File: src/rtl/cpu65xx_pkg.sv
// Shared definitions for the 65xx interrupt/reset sequencer: sequence state
// encoding, interrupt source codes, push-source selects and vector addresses.
package cpu65xx_pkg;

  localparam int unsigned STATE_W = 3;
  localparam int unsigned SRC_W   = 2;
  localparam int unsigned SEL_W   = 2;
  localparam int unsigned ADDR_W  = 16;

  // Sequence states, in execution order.
  typedef enum logic [STATE_W-1:0] {
    ST_IDLE     = 3'd0,
    ST_DUM1     = 3'd1,
    ST_DUM2     = 3'd2,
    ST_PUSH_PCH = 3'd3,
    ST_PUSH_PCL = 3'd4,
    ST_PUSH_P   = 3'd5,
    ST_VEC_LO   = 3'd6,
    ST_VEC_HI   = 3'd7
  } seq_state_e;

  // Latched interrupt source for the running sequence.
  typedef enum logic [SRC_W-1:0] {
    SRC_RESET = 2'd0,
    SRC_NMI   = 2'd1,
    SRC_IRQ   = 2'd2,
    SRC_BRK   = 2'd3
  } int_src_e;

  localparam logic [SEL_W-1:0] PUSH_SEL_PCH = 2'd0;
  localparam logic [SEL_W-1:0] PUSH_SEL_PCL = 2'd1;
  localparam logic [SEL_W-1:0] PUSH_SEL_P   = 2'd2;

  localparam logic [ADDR_W-1:0] VEC_NMI   = 16'hFFFA;
  localparam logic [ADDR_W-1:0] VEC_RESET = 16'hFFFC;
  localparam logic [ADDR_W-1:0] VEC_IRQ   = 16'hFFFE;

  // Low byte address of the vector belonging to a source.
  function automatic logic [ADDR_W-1:0] vec_base(input int_src_e src);
    case (src)
      SRC_RESET: vec_base = VEC_RESET;
      SRC_NMI:   vec_base = VEC_NMI;
      default:   vec_base = VEC_IRQ;
    endcase
  endfunction

endpackage

File: src/rtl/cpu65xx_nmi_edge.sv
// NMI falling-edge detector and pending latch.
// Ports: clk, rst (async, active-high), nmi_n (pin), pend_clr (clear request
// from the sequencer), pend (registered NMI-pending flag).
module cpu65xx_nmi_edge (
  input  logic clk,
  input  logic rst,
  input  logic nmi_n,
  input  logic pend_clr,
  output logic pend
);

  logic nmi_prev;
  logic nmi_fall;

  // History resets high so a pin already low at release is not an edge.
  assign nmi_fall = nmi_prev & ~nmi_n;

  // A new edge in the clear cycle keeps the flag set.
  always_ff @(posedge clk or posedge rst) begin
    if (rst) begin
      nmi_prev <= 1'b1;
      pend     <= 1'b0;
    end else begin
      nmi_prev <= nmi_n;
      pend     <= nmi_fall | (pend & ~pend_clr);
    end
  end

endmodule

File: src/rtl/cpu65xx_int_ctrl.sv
// 65xx interrupt/reset sequence controller. Accepts reset, NMI, IRQ and BRK
// requests, then steps through two dummy reads, three stack pushes and a
// two-byte vector fetch.
// Inputs : Clk, Rst (async high), Rdy, Sync, ResReq, Nmi_n, Irq_n, IFlag, BrkReq
// Outputs: SeqActive, SeqState, PushW, PushSel, VecPull, VectorAddr, BFlag,
//          SetI, ClrD, SeqDone
module cpu65xx_int_ctrl
  import cpu65xx_pkg::*;
#(
  parameter bit pIsCmosEn = 1'b0
) (
  input  logic              Clk,
  input  logic              Rst,
  input  logic              Rdy,
  input  logic              Sync,
  input  logic              ResReq,
  input  logic              Nmi_n,
  input  logic              Irq_n,
  input  logic              IFlag,
  input  logic              BrkReq,
  output logic              SeqActive,
  output logic [STATE_W-1:0] SeqState,
  output logic              PushW,
  output logic [SEL_W-1:0]  PushSel,
  output logic              VecPull,
  output logic [ADDR_W-1:0] VectorAddr,
  output logic              BFlag,
  output logic              SetI,
  output logic              ClrD,
  output logic              SeqDone
);

  seq_state_e state, state_d;
  int_src_e   src, src_d;
  logic       res_pend, res_pend_d;
  logic       nmi_pend;
  logic       nmi_clr;
  logic       vlo_entry;

  logic              seq_active_d;
  logic              push_w_d;
  logic [SEL_W-1:0]  push_sel_d;
  logic              vec_pull_d;
  logic [ADDR_W-1:0] vector_addr_d;
  logic              bflag_d;
  logic              set_i_d;
  logic              clr_d_d;

  cpu65xx_nmi_edge u_nmi_edge (
    .clk      (Clk),
    .rst      (Rst),
    .nmi_n    (Nmi_n),
    .pend_clr (nmi_clr),
    .pend     (nmi_pend)
  );

  // State, source and reset-pending registers.
  always_ff @(posedge Clk or posedge Rst) begin
    if (Rst) begin
      state    <= ST_IDLE;
      src      <= SRC_RESET;
      res_pend <= 1'b1;
    end else begin
      state    <= state_d;
      src      <= src_d;
      res_pend <= res_pend_d;
    end
  end

  // Next state, source latch and NMI hijack.
  always_comb begin
    state_d    = state;
    src_d      = src;
    res_pend_d = res_pend;
    if (ResReq) begin
      state_d    = ST_IDLE;
      res_pend_d = 1'b1;
    end else begin
      case (state)
        ST_IDLE: begin
          if (res_pend) begin
            state_d    = ST_DUM1;
            src_d      = SRC_RESET;
            res_pend_d = 1'b0;
          end else if (Sync && Rdy) begin
            if (nmi_pend) begin
              state_d = ST_DUM1;
              src_d   = SRC_NMI;
            end else if (!Irq_n && !IFlag) begin
              state_d = ST_DUM1;
              src_d   = SRC_IRQ;
            end else if (BrkReq) begin
              state_d = ST_DUM1;
              src_d   = SRC_BRK;
            end
          end
        end
        ST_DUM1:     if (Rdy) state_d = ST_DUM2;
        ST_DUM2:     if (Rdy) state_d = ST_PUSH_PCH;
        ST_PUSH_PCH: state_d = ST_PUSH_PCL;
        ST_PUSH_PCL: state_d = ST_PUSH_P;
        ST_PUSH_P: begin
          state_d = ST_VEC_LO;
          // NMOS parts let a pending NMI steal the IRQ/BRK vector fetch.
          if (!pIsCmosEn && nmi_pend && (src == SRC_IRQ || src == SRC_BRK))
            src_d = SRC_NMI;
        end
        ST_VEC_LO:   if (Rdy) state_d = ST_VEC_HI;
        ST_VEC_HI:   if (Rdy) state_d = ST_IDLE;
        default:     state_d = ST_IDLE;
      endcase
    end
  end

  assign vlo_entry = (state == ST_PUSH_P) && (state_d == ST_VEC_LO);
  assign nmi_clr   = vlo_entry && (src_d == SRC_NMI);

  // Output values for the coming cycle, decoded from the next state.
  always_comb begin
    seq_active_d  = (state_d != ST_IDLE);
    push_w_d      = 1'b0;
    push_sel_d    = PUSH_SEL_PCH;
    vec_pull_d    = 1'b0;
    vector_addr_d = '0;
    bflag_d       = 1'b0;
    set_i_d       = vlo_entry;
    clr_d_d       = vlo_entry && pIsCmosEn;
    case (state_d)
      ST_PUSH_PCH: begin
        push_w_d   = (src_d != SRC_RESET);
        push_sel_d = PUSH_SEL_PCH;
      end
      ST_PUSH_PCL: begin
        push_w_d   = (src_d != SRC_RESET);
        push_sel_d = PUSH_SEL_PCL;
      end
      ST_PUSH_P: begin
        push_w_d   = (src_d != SRC_RESET);
        push_sel_d = PUSH_SEL_P;
        bflag_d    = (src_d == SRC_BRK);
      end
      ST_VEC_LO: begin
        vec_pull_d    = 1'b1;
        vector_addr_d = vec_base(src_d);
      end
      ST_VEC_HI: begin
        vec_pull_d    = 1'b1;
        vector_addr_d = vec_base(src_d) + 16'd1;
      end
      default: ;
    endcase
  end

  always_ff @(posedge Clk or posedge Rst) begin
    if (Rst) begin
      SeqActive  <= 1'b0;
      PushW      <= 1'b0;
      PushSel    <= PUSH_SEL_PCH;
      VecPull    <= 1'b0;
      VectorAddr <= '0;
      BFlag      <= 1'b0;
      SetI       <= 1'b0;
      ClrD       <= 1'b0;
    end else begin
      SeqActive  <= seq_active_d;
      PushW      <= push_w_d;
      PushSel    <= push_sel_d;
      VecPull    <= vec_pull_d;
      VectorAddr <= vector_addr_d;
      BFlag      <= bflag_d;
      SetI       <= set_i_d;
      ClrD       <= clr_d_d;
    end
  end

  assign SeqState = STATE_W'(state);

  // Completion depends on this cycle's Rdy, so it cannot be registered ahead.
  assign SeqDone = (state == ST_VEC_HI) && Rdy;

endmodule

File: config.mk
export PLATFORM = ihp-sg13g2
export DESIGN_NAME = cpu65xx_int_ctrl
export DESIGN_NICKNAME = d
export VERILOG_FILES = /design/src/rtl/cpu65xx_pkg.sv /design/src/rtl/cpu65xx_nmi_edge.sv /design/src/rtl/cpu65xx_int_ctrl.sv
export SDC_FILE = /design/constraint.sdc
export NUM_CORES = 1
export LEC_CHECK = 0
export ABC_CLOCK_PERIOD_IN_PS = 1200
export BUFFER_PORTS_ARGS = -buffer_cell sg13g2_buf_4
export CAP_MARGIN = 20
export CORE_AREA = 20 20 83 86
export CTS_CLUSTER_SIZE = 8
export DETAILED_ROUTE_END_ITERATION = 6
export DIE_AREA = 0 0 103 106
export PLACE_DENSITY_LB_ADDON = 0.12
export SLEW_MARGIN = 10
export SYNTH_ARGS = -nofsm -noshare
export SYNTH_HDL_FRONTEND = slang
export SYNTH_HIERARCHICAL = 1
export SYNTH_SLANG_ARGS = --single-unit
File: constraint.sdc
create_clock -name Clk -period 1.2 [get_ports Clk]
set_clock_uncertainty 0.05 [all_clocks]
set_input_delay 0.18 -clock Clk [delete_from_list [all_inputs] [get_ports Clk]]
set_output_delay 0.18 -clock Clk [all_outputs]
set_load 0.005 [all_outputs]
==> results_dict.tcl, run 1 <==
set metrics [dict create \
    status "complete, no violations" \
    p_per_area_nw_per_um2 576 \
    drc 0 \
    ctsHoldBuffers 0 \
    grt_max_degree 9 \
    fanout_violations 0 \
    hold_viol_final 0 \
    cts_tree "done" \
    drv_slew 0 \
    power_leakage_nw 106 \
    synthToLayoutAreaGrowth_pct 32.2 \
    vdd_drop_max_uv 3910 \
    grtUsageTotal_pct 4.57 \
    synth_nets 121 \
    clock.fmax_ghz 0.884 \
    cp-end-kind "output pin" \
    placed_cell_area_sq_um 2200 \
    drt_iter0_drc 57 \
    multiInputGateArea_sq_um 655 \
    syn_inst 112 \
    worst-setup-path-type "register to output pin" \
    seqCellArea_sq_um 889 \
    finalSetupViolCount 0 \
    ios 37 \
    p_comb_share_pct 17.8 \
    critical_path_depth 4 \
    grt_pass1_vias 817 \
    cp-start-kind "register" \
    p_int_mw 1.07 \
    clk_pin_slew_ns 0.06 \
    final_nets 162 \
    coreArea_sq_um 3770 \
    top_usage_layer "Metal2" \
    hold_start "Nmi_n" \
    clk_path_buf_depth 2 \
    crit_buf_inv 3 \
    yosysSeqAreaShare_pct 50.3 \
    startpoint "SeqState[0]" \
    fin_crit_ns 1.13 \
    die_w_um 103 \
    cp.required_ns 0.97 \
    vias 851 \
    setup_tns_ns 0 \
    drive_gt1_share_pct 35.9 \
    fin_util_pct 61.4 \
    worstPathCellList "buf_4 > buf_2 > and4_1 > buf_4" \
    via_per_inst 5.56 \
    clk_latency_ns 0.20 \
    worst_pin_slew_ns 0.216 \
    dp_hpwl_mm 2.73 \
    num_antenna_cells 0 \
    use_metal2_pct 12.8 \
    relSlewSlack_pct 91.4 \
    critical-path-top-delay-family "buffers and inverters" \
    rsz0062_at_grt "no" \
    ant_nets 0 \
    drt_pass1_iterations 4 \
    grt_use_metal4_pct 0 \
    grt_pass1_wl_mm 5.14 \
    nFillCells 207 \
    synth_cell_types 30 \
    synthesis.area_sq_um 1750 \
    gr-total-overflow 0 \
    cp_slowest_cell "dfrbpq_2" \
    cp_slowest_stage_delay_ns 0.22 \
    synth-seq-cells 18 \
    antenna_found_initial 0 \
    cap_viol_max_count 0 \
    clockPowerShare_pct 16.3 \
    die-area_sq_um 10900 \
    rows 16 \
    crit_path_max_fanout 7 \
    io_buffers 35 \
    grt.metal3_usage_pct 6.42 \
    synth_warnings 4 \
    hold_slack_ns 0.0530 \
    worstPathArrival_ns 0.90 \
    power_switching_uw 268 \
    htree_levels 2 \
    swShare_pct 20.1 \
    syn_area_per_cell_sq_um 15.7 \
    fin_area_sq_um 2320 \
    cts.sink_count 18 \
    fp.dieH_um 106 \
    gp_congestion 0.538 \
    cts_buffers 5 \
    initial_core_util_pct 46.5 \
    cts_root_buf "buf_2" \
    endpoint "SeqDone" \
    taps 0 \
    r2r_slack_ns 0.07 \
    post-route-period-util_pct 94.2 \
    reg2reg_from "SeqState[2]" \
    seqPwrFrac_pct 65.9 \
    wl_per_cell_um 22.1 \
    routed_wl_mm 3.38 \
    hp-class "input port to register" \
    rr_worst_depth 8 \
    cp_common_cell "buf_4" \
    reg2reg_to "u_nmi_edge/pend" \
]
## cell usage in the layout, fill, tap and decap left out
cell type  Yosys  routed
a21o_1         3       3
a21oi_1        8       8
a221oi_1       1       1
a22oi_1        3       3
and2_1         5       5
and2_2         1       1
and3_1         3       3
and4_1         1       1
buf_1         15      11
buf_2          0       8
buf_4          1      37
dfrbpq_1      18      14
dfrbpq_2       0       4
inv_1         11      13
inv_2          1       1
mux2_1         1       1
nand2_1        3       3
nand2b_1       3       3
nand3_1        5       5
nand4_1        1       1
nor2_1         7       7
nor2b_2        0       1
nor3_1         2       2
nor3_2         2       2
nor4_1         1       1
nor4_2         1       1
o21ai_1        7       7
or2_1          3       3
or3_1          1       1
or4_1          1       1
tielo          1       1
## synthesized netlist by cell type, drive strengths merged
library cell | instances | area (sq um)
or3 | 1 | 12.7
a21oi | 8 | 72.6
tielo | 1 | 7.26
inv | 12 | 67.1
nor2 | 7 | 50.8
and3 | 3 | 38.1
or4 | 1 | 14.5
nand2b | 3 | 27.2
nor2b | 1 | 9.07
mux2 | 1 | 18.1
a221oi | 1 | 14.5
nor4 | 2 | 32.7
or2 | 3 | 27.2
o21ai | 7 | 63.5
a21o | 3 | 38.1
nand2 | 3 | 21.8
a22oi | 3 | 32.5
and4 | 1 | 14.5
nand3 | 5 | 45.4
dfrbpq | 18 | 882
and2 | 6 | 56.2
nor3 | 4 | 50.8
buf | 17 | 147
nand4 | 1 | 10.9
## per-stage QoR
stage	cells	setup slack (ns)	power, mW
after floorplan	112	0.102	1.02
after global placement	140	0.0125	1.11
after detailed placement	140	0.0115	1.11
after CTS	147	0.0222	1.33
after global routing	153	0.00269	1.40
final	153	0.0694	1.34
## power by group through the flow
stage	combinational (mW)	clock (mW)	sequential [mW]
floorplan	0.133	0	0.889
global placement	0.218	0	0.891
detailed placement	0.218	0	0.892
CTS	0.222	0.224	0.880
global route	0.262	0.252	0.882
finish	0.238	0.217	0.881
## how the worst min path moves through the flow
stage	depth (start not counted)	end	slack (ns)
global route	2	u_nmi_edge/nmi_prev	0.03
global placement	1	u_nmi_edge/pend	0.20
CTS	2	u_nmi_edge/nmi_prev	0.04
floorplan	1	u_nmi_edge/nmi_prev	0.18
detailed placement	1	u_nmi_edge/pend	0.21
finish	2	u_nmi_edge/nmi_prev	0.05
## routing by layer
layer	wire (um)	up-vias
Metal3	1380	11
Metal1	-	456
Metal5	0	-
Metal2	1980	384
Metal4	31	0
## cells by family (layout without fill, tap and decap cells)
| family | after synthesis | in the layout | synth area share, % |
|---|---|---|---|
| multiplexers | 1 | 1 | 1.03 |
| other | 1 | 1 | 0.414 |
| AND/OR/NAND/NOR | 41 | 41 | 23.5 |
| AO/OA/AOI/OAI | 22 | 22 | 12.6 |
| flip-flops | 18 | 18 | 50.3 |
| buffers and inverters | 29 | 70 | 12.2 |
## final cells by class
cell class / instances / share of cell area [%]
flip-flops and latches: 18 / 38.3
inverters: 12 / 2.90
tie cells: 1 / 0.313
clock inverters: 2 / 0.469
clock buffers: 5 / 1.96
multi-input cells: 64 / 28.2
repair buffers: 51 / 27.8
## sequential cells by signal, summed over array words and instances, names as in the netlist, 2 cells and up
| register | flops |
|---|---|
| SeqState | 3 |
| VectorAddr | 3 |
| PushSel | 2 |
| src | 2 |
## worst register-to-register path: stages (launching register included)
cell	delay (ns)
dfrbpq_2	0.23
nor3_2	0.11
nand2_1	0.11
or4_1	0.17
and2_1	0.09
inv_2	0.04
and3_1	0.11
nand2b_1	0.07
o21ai_1	0.04
## timing repair
item	CTS	global route
endpoints found under the setup margin	1	3
gates resized for setup	4	6
setup buffers	0	6
gates cloned	0	0
pin swaps	0	3
Note: power is estimated with default switching activity, not from simulation.
==> run 2: changes to the inputs <==
--- a/config.mk
+++ b/config.mk
@@ -8,10 +8,10 @@
 export ABC_CLOCK_PERIOD_IN_PS = 1200
 export BUFFER_PORTS_ARGS = -buffer_cell sg13g2_buf_4
 export CAP_MARGIN = 20
-export CORE_AREA = 20 20 83 86
+export CORE_MARGIN = 20
+export CORE_UTILIZATION = 30
 export CTS_CLUSTER_SIZE = 8
 export DETAILED_ROUTE_END_ITERATION = 6
-export DIE_AREA = 0 0 103 106
 export PLACE_DENSITY_LB_ADDON = 0.12
 export SLEW_MARGIN = 10
 export SYNTH_ARGS = -nofsm -noshare
==> run 2 against run 1 <==
Net effect:
- sequential share of layout area is 0.72 points lower
- clock power is 36% higher
- non-clock buffer count increased by 1
- setup slack lost 0.019 ns
- largest cell class unchanged
==> results_dict.tcl, run 2 (synthesis results as in run 1) <==
set metrics [dict create \
    hold_viol_final 0 \
    final_nets 163 \
    rows 19 \
    ant_nets 0 \
    cts_tree "done" \
    clk_pin_slew_ns 0.04 \
    gr-total-overflow 0 \
    cp-start-kind "register" \
    clockPowerShare_pct 20.7 \
    clock.fmax_ghz 0.870 \
    cp_slowest_cell "dfrbpq_1" \
    worst-setup-path-type "register to register" \
    grt_max_degree 9 \
    initial_core_util_pct 32.2 \
    drive_gt1_share_pct 36.4 \
    fanout_violations 0 \
    fp.dieH_um 116 \
    grt_pass1_wl_mm 5.46 \
    cts_root_buf "buf_4" \
    gp_congestion 0.598 \
    finalSetupViolCount 0 \
    crit_buf_inv 1 \
    post-route-period-util_pct 95.8 \
    vias 849 \
    cts.sink_count 18 \
    worst_pin_slew_ns 0.186 \
    drt_pass1_iterations 4 \
    dp_hpwl_mm 2.95 \
    cp_slowest_stage_delay_ns 0.23 \
    stdcell_count 154 \
    power_switching_uw 281 \
    drt_iter0_drc 59 \
    seqPwrFrac_pct 62.2 \
    ctsHoldBuffers 0 \
    hp-class "input port to register" \
    relSlewSlack_pct 92.6 \
    power_leakage_nw 208 \
    via_per_inst 5.51 \
    clk_latency_ns 0.19 \
    htree_levels 2 \
    vdd_drop_max_uv 4090 \
    grt_pass1_vias 878 \
    worstPathCellList "or2_1 > a21oi_1 > or4_1 > and2_1 > inv_2 > and3_1 > nand2b_1 > o21ai_1" \
    drv_slew 0 \
    cp-end-kind "register" \
    drc 0 \
    place_inst 147 \
    fin_util_pct 43.2 \
    num_antenna_cells 0 \
    clk_path_buf_depth 2 \
    p_comb_share_pct 17.1 \
    wl_per_cell_um 23.4 \
    fin_area_sq_um 2350 \
    placed_cell_area_sq_um 2240 \
    critical-path-top-delay-family "simple AND/OR/NAND/NOR gates" \
    swShare_pct 19.7 \
    fin_crit_ns 1.15 \
    final_common_cell "buf_4" \
    synthToLayoutAreaGrowth_pct 34.1 \
    cap_viol_max_count 0 \
    io_buffers 35 \
    setup_tns_ns 0 \
    p_int_mw 1.14 \
    ios 37 \
    p_per_area_nw_per_um2 605 \
    die_w_um 116 \
    final_cell_mix "buf_4, dfrbpq_1, inv_1" \
    crit_path_max_fanout 5 \
    antenna_found_initial 0 \
    coreArea_sq_um 5450 \
    worstPathArrival_ns 1.17 \
    nFillCells 347 \
    cts_buffers 5 \
    taps 0 \
    grtUsageTotal_pct 3.77 \
    status "complete, no violations" \
    die-area_sq_um 13600 \
    routed_wl_mm 3.60 \
    cp.required_ns 1.22 \
    hold_slack_ns 0.0666 \
]
-- run 2: changes by cell type in the layout (fill, tap and decap cells not counted), sizes merged --
| cell | delta |
|---|---|
| buf | +1 |
-- run 2: metal layers --
metal | GRT usage (%) | up-vias | routed length (um)
Metal4 | 0 | 0 | 26
Metal5 | 0 | - | 0
Metal1 | - | 464 | -
Metal3 | 7.06 | 9 | 1830
Metal2 | 8.08 | 376 | 1740
-- run 2: worst reg2reg max path, delay by kind of cell (launching register included) --
| kind | cells | stage delay [ns] |
|---|---|---|
| buf+inv | 1 | 0.04 |
| compound gates | 2 | 0.11 |
| simple gates | 5 | 0.61 |
| flops | 1 | 0.23 |
-- run 2: timing repair --
item                                    in CTS  in global routing
setup buffers                                0                  0
gates cloned                                 0                  0
gates resized for setup                      2                  7
endpoints found under the setup margin       1                  7
endpoints found under the hold margin        0                  0
-- run 2: power by group through the flow --
stage / Clock, mW / Combinational [mW] / Sequential (mW)
floorplan: 0 / 0.133 / 0.889
global placement: 0 / 0.232 / 0.892
detailed placement: 0 / 0.233 / 0.891
CTS: 0.309 / 0.235 / 0.884
global route: 0.332 / 0.267 / 0.886
finish: 0.295 / 0.243 / 0.885
-- run 2: area by class of cell --
cell class                 instances  area, sq um  share of cell area, %
timing repair buffer              52          650                   27.6
sequential                        18          885                   37.6
tie                                1         7.26                  0.308
multi-input combinational         64          660                   28.1
clock buffer                       5         72.6                   3.08
clock inverter                     2         10.9                  0.463
inverter                          12         67.1                   2.85
-- run 2: worst paths after layout --
check / from / endpoint / slack [ns] / cells after the start
min reg2reg: u_nmi_edge/nmi_prev / u_nmi_edge/pend / 0.21 / 1
max in group asynchronous: Rst / VectorAddr[0] / 0.62 / 3
min: Nmi_n / u_nmi_edge/nmi_prev / 0.07 / 2
min in group asynchronous: Rst / u_nmi_edge/nmi_prev / 0.16 / 2
max reg2reg: u_nmi_edge/pend / u_nmi_edge/pend / 0.05 / 8
max: u_nmi_edge/pend / u_nmi_edge/pend / 0.05 / 8
-- run 2: metrics by stage --
step                total power, mW  setup slack, ns
detailed placement             1.12         -0.00311
CTS                            1.43          0.00919
global placement               1.12           0.0149
finish                         1.42           0.0508
global route                   1.48        -0.000733
floorplan                      1.02            0.102
==> run 3: changes to the inputs <==
--- a/config.mk
+++ b/config.mk
@@ -5,7 +5,6 @@
 export SDC_FILE = /design/constraint.sdc
 export NUM_CORES = 1
 export LEC_CHECK = 0
-export ABC_CLOCK_PERIOD_IN_PS = 1200
 export BUFFER_PORTS_ARGS = -buffer_cell sg13g2_buf_4
 export CAP_MARGIN = 20
 export CORE_MARGIN = 20
@@ -13,6 +12,7 @@
 export CTS_CLUSTER_SIZE = 8
 export DETAILED_ROUTE_END_ITERATION = 6
 export PLACE_DENSITY_LB_ADDON = 0.12
+export REMOVE_ABC_BUFFERS = 1
 export SLEW_MARGIN = 10
 export SYNTH_ARGS = -nofsm -noshare
 export SYNTH_HDL_FRONTEND = slang
==> run 3 against run 2 <==
Net effect:
- combinational power fell by 5%
- sequential power hardly changed
- design area shrank 1.2%
- largest cell class unchanged
- non-clock buffer count decreased by 4
- count of clock-buffer cells in the layout unchanged
- sequential share of layout area rose by 0.47 points
- routed wire length decreased by 1.0%
- global-route usage down 0.060 points
- setup slack improved by 0.011 ns
- flip-flop and latch count stayed put
==> results_dict.tcl, run 3 (synthesis results as in run 1) <==
set metrics [dict create \
    clk_pin_slew_ns 0.04 \
    hold_slack_ns 0.0652 \
    initial_core_util_pct 32.2 \
    crit_buf_inv 3 \
    coreArea_sq_um 5450 \
    grt_pass1_vias 834 \
    drt_iter0_drc 26 \
    fp.dieH_um 116 \
    dp_hpwl_mm 2.95 \
    rsz0062_at_grt "yes" \
    htree_levels 2 \
    clk_latency_ns 0.19 \
    ant_nets 0 \
    routed_wl_mm 3.56 \
    p_per_area_nw_per_um2 605 \
    cts_root_buf "buf_4" \
    cp-end-kind "output pin" \
    cp_slowest_cell "dfrbpq_2" \
    worst_pin_slew_ns 0.211 \
    clk_path_buf_depth 2 \
    vias 818 \
    startpoint "SeqState[0]" \
    rr_worst_depth 8 \
    power_leakage_nw 210 \
    setup_tns_ns 0 \
    drt_pass1_iterations 2 \
    nFillCells 347 \
    post-route-period-util_pct 94.8 \
    hold_viol_final 0 \
    cts.sink_count 18 \
    fin_area_sq_um 2320 \
    fin_crit_ns 1.14 \
    gr-total-overflow 0 \
    final_common_cell "buf_4" \
    grtUsageTotal_pct 3.71 \
    placed_cell_area_sq_um 2220 \
    worstPathArrival_ns 0.91 \
    io_buffers 35 \
    drv_slew 0 \
    relSlewSlack_pct 91.6 \
    cp.required_ns 0.97 \
    antenna_found_initial 0 \
    wl_per_cell_um 23.7 \
    worstPathCellList "buf_2 > buf_2 > and4_1 > buf_4" \
    gp_congestion 0.520 \
    cp_common_cell "buf_2" \
    final_nets 159 \
    ctsHoldBuffers 0 \
    cts_buffers 5 \
    fanout_violations 0 \
    finalSetupViolCount 0 \
    grt_max_degree 9 \
    rows 19 \
    critical-path-top-delay-family "buffers and inverters" \
    status "complete, no violations" \
    endpoint "SeqDone" \
    drive_gt1_share_pct 35.3 \
    synthToLayoutAreaGrowth_pct 32.5 \
    num_antenna_cells 0 \
    cp-start-kind "register" \
    final_cell_mix "buf_4, dfrbpq_1, inv_1" \
    r2r_slack_ns 0.08 \
    cts_tree "done" \
    drc 0 \
    clock.fmax_ghz 0.879 \
    ios 37 \
    hp-class "input port to register" \
    reg2reg_to "u_nmi_edge/pend" \
    die-area_sq_um 13600 \
    taps 0 \
    critical_path_depth 4 \
    crit_path_max_fanout 7 \
    cp_slowest_stage_delay_ns 0.22 \
    grt_pass1_wl_mm 5.32 \
    cap_viol_max_count 0 \
    worst-setup-path-type "register to output pin" \
    reg2reg_from "u_nmi_edge/pend" \
    via_per_inst 5.45 \
    die_w_um 116 \
    vdd_drop_max_uv 3240 \
]
-- run 3: cell type report --
type,count,area [sq um],share of cell area (%)
clock inverters,2,10.9,0.468
clock buffers,5,72.6,3.12
repair buffers,48,626,26.9
tie cells,1,7.26,0.312
flip-flops and latches,18,885,38.1
multi-input cells,64,655,28.2
inverters,12,67.1,2.89
-- run 3: how the worst min path moves through the flow --
stage,start,end,cells past startpoint
after floorplan,Nmi_n,u_nmi_edge/nmi_prev,1
after global placement,u_nmi_edge/nmi_prev,u_nmi_edge/pend,1
after detailed placement,u_nmi_edge/nmi_prev,u_nmi_edge/pend,1
after CTS,Nmi_n,u_nmi_edge/nmi_prev,2
after global routing,Nmi_n,u_nmi_edge/nmi_prev,2
final,Nmi_n,u_nmi_edge/nmi_prev,2
-- run 3: power breakdown --
part | total [mW] | internal [mW] | switching (mW)
sequential | 0.885 | 0.863 | 0.0215
clock | 0.291 | 0.158 | 0.133
combinational | 0.230 | 0.115 | 0.115
-- run 3: metal layers --
| layer | track usage [%] | share of wire [%] | up-vias | wire, um |
|---|---|---|---|---|
| Metal4 | 0 | 0.81 | 0 | 29 |
| Metal2 | 9.06 | 55 | 360 | 1960 |
| Metal5 | 0 | 0 | - | 0 |
| Metal3 | 6.12 | 44 | 10 | 1570 |
| Metal1 | - | - | 448 | - |
-- run 3: timing repair --
action | 4_1_cts | 5_1_grt
setup buffers | 0 | 1
pin swaps | 0 | 1
endpoints found under the setup margin | 1 | 6
gates resized for setup | 3 | 4
-- run 3: worst register-to-register path: stages, from the launching register on --
cell	delay [ns]
dfrbpq_1	0.24
or2_1	0.12
a21oi_1	0.06
or4_1	0.21
and2_1	0.09
inv_2	0.03
and3_1	0.11
nand2b_1	0.07
o21ai_1	0.04
-- run 3: stage by stage --
step | util, % | std cells | total power [mW] | setup slack, ns
after floorplan | - | 95 | 1.01 | 0.0307
after global placement | 40.7 | 142 | 1.12 | 0.0467
after detailed placement | 40.7 | 142 | 1.12 | 0.0186
after CTS | 42.4 | 149 | 1.42 | 0.0117
after global routing | 42.7 | 150 | 1.47 | -0.00689
final | 42.7 | 150 | 1.41 | 0.0622
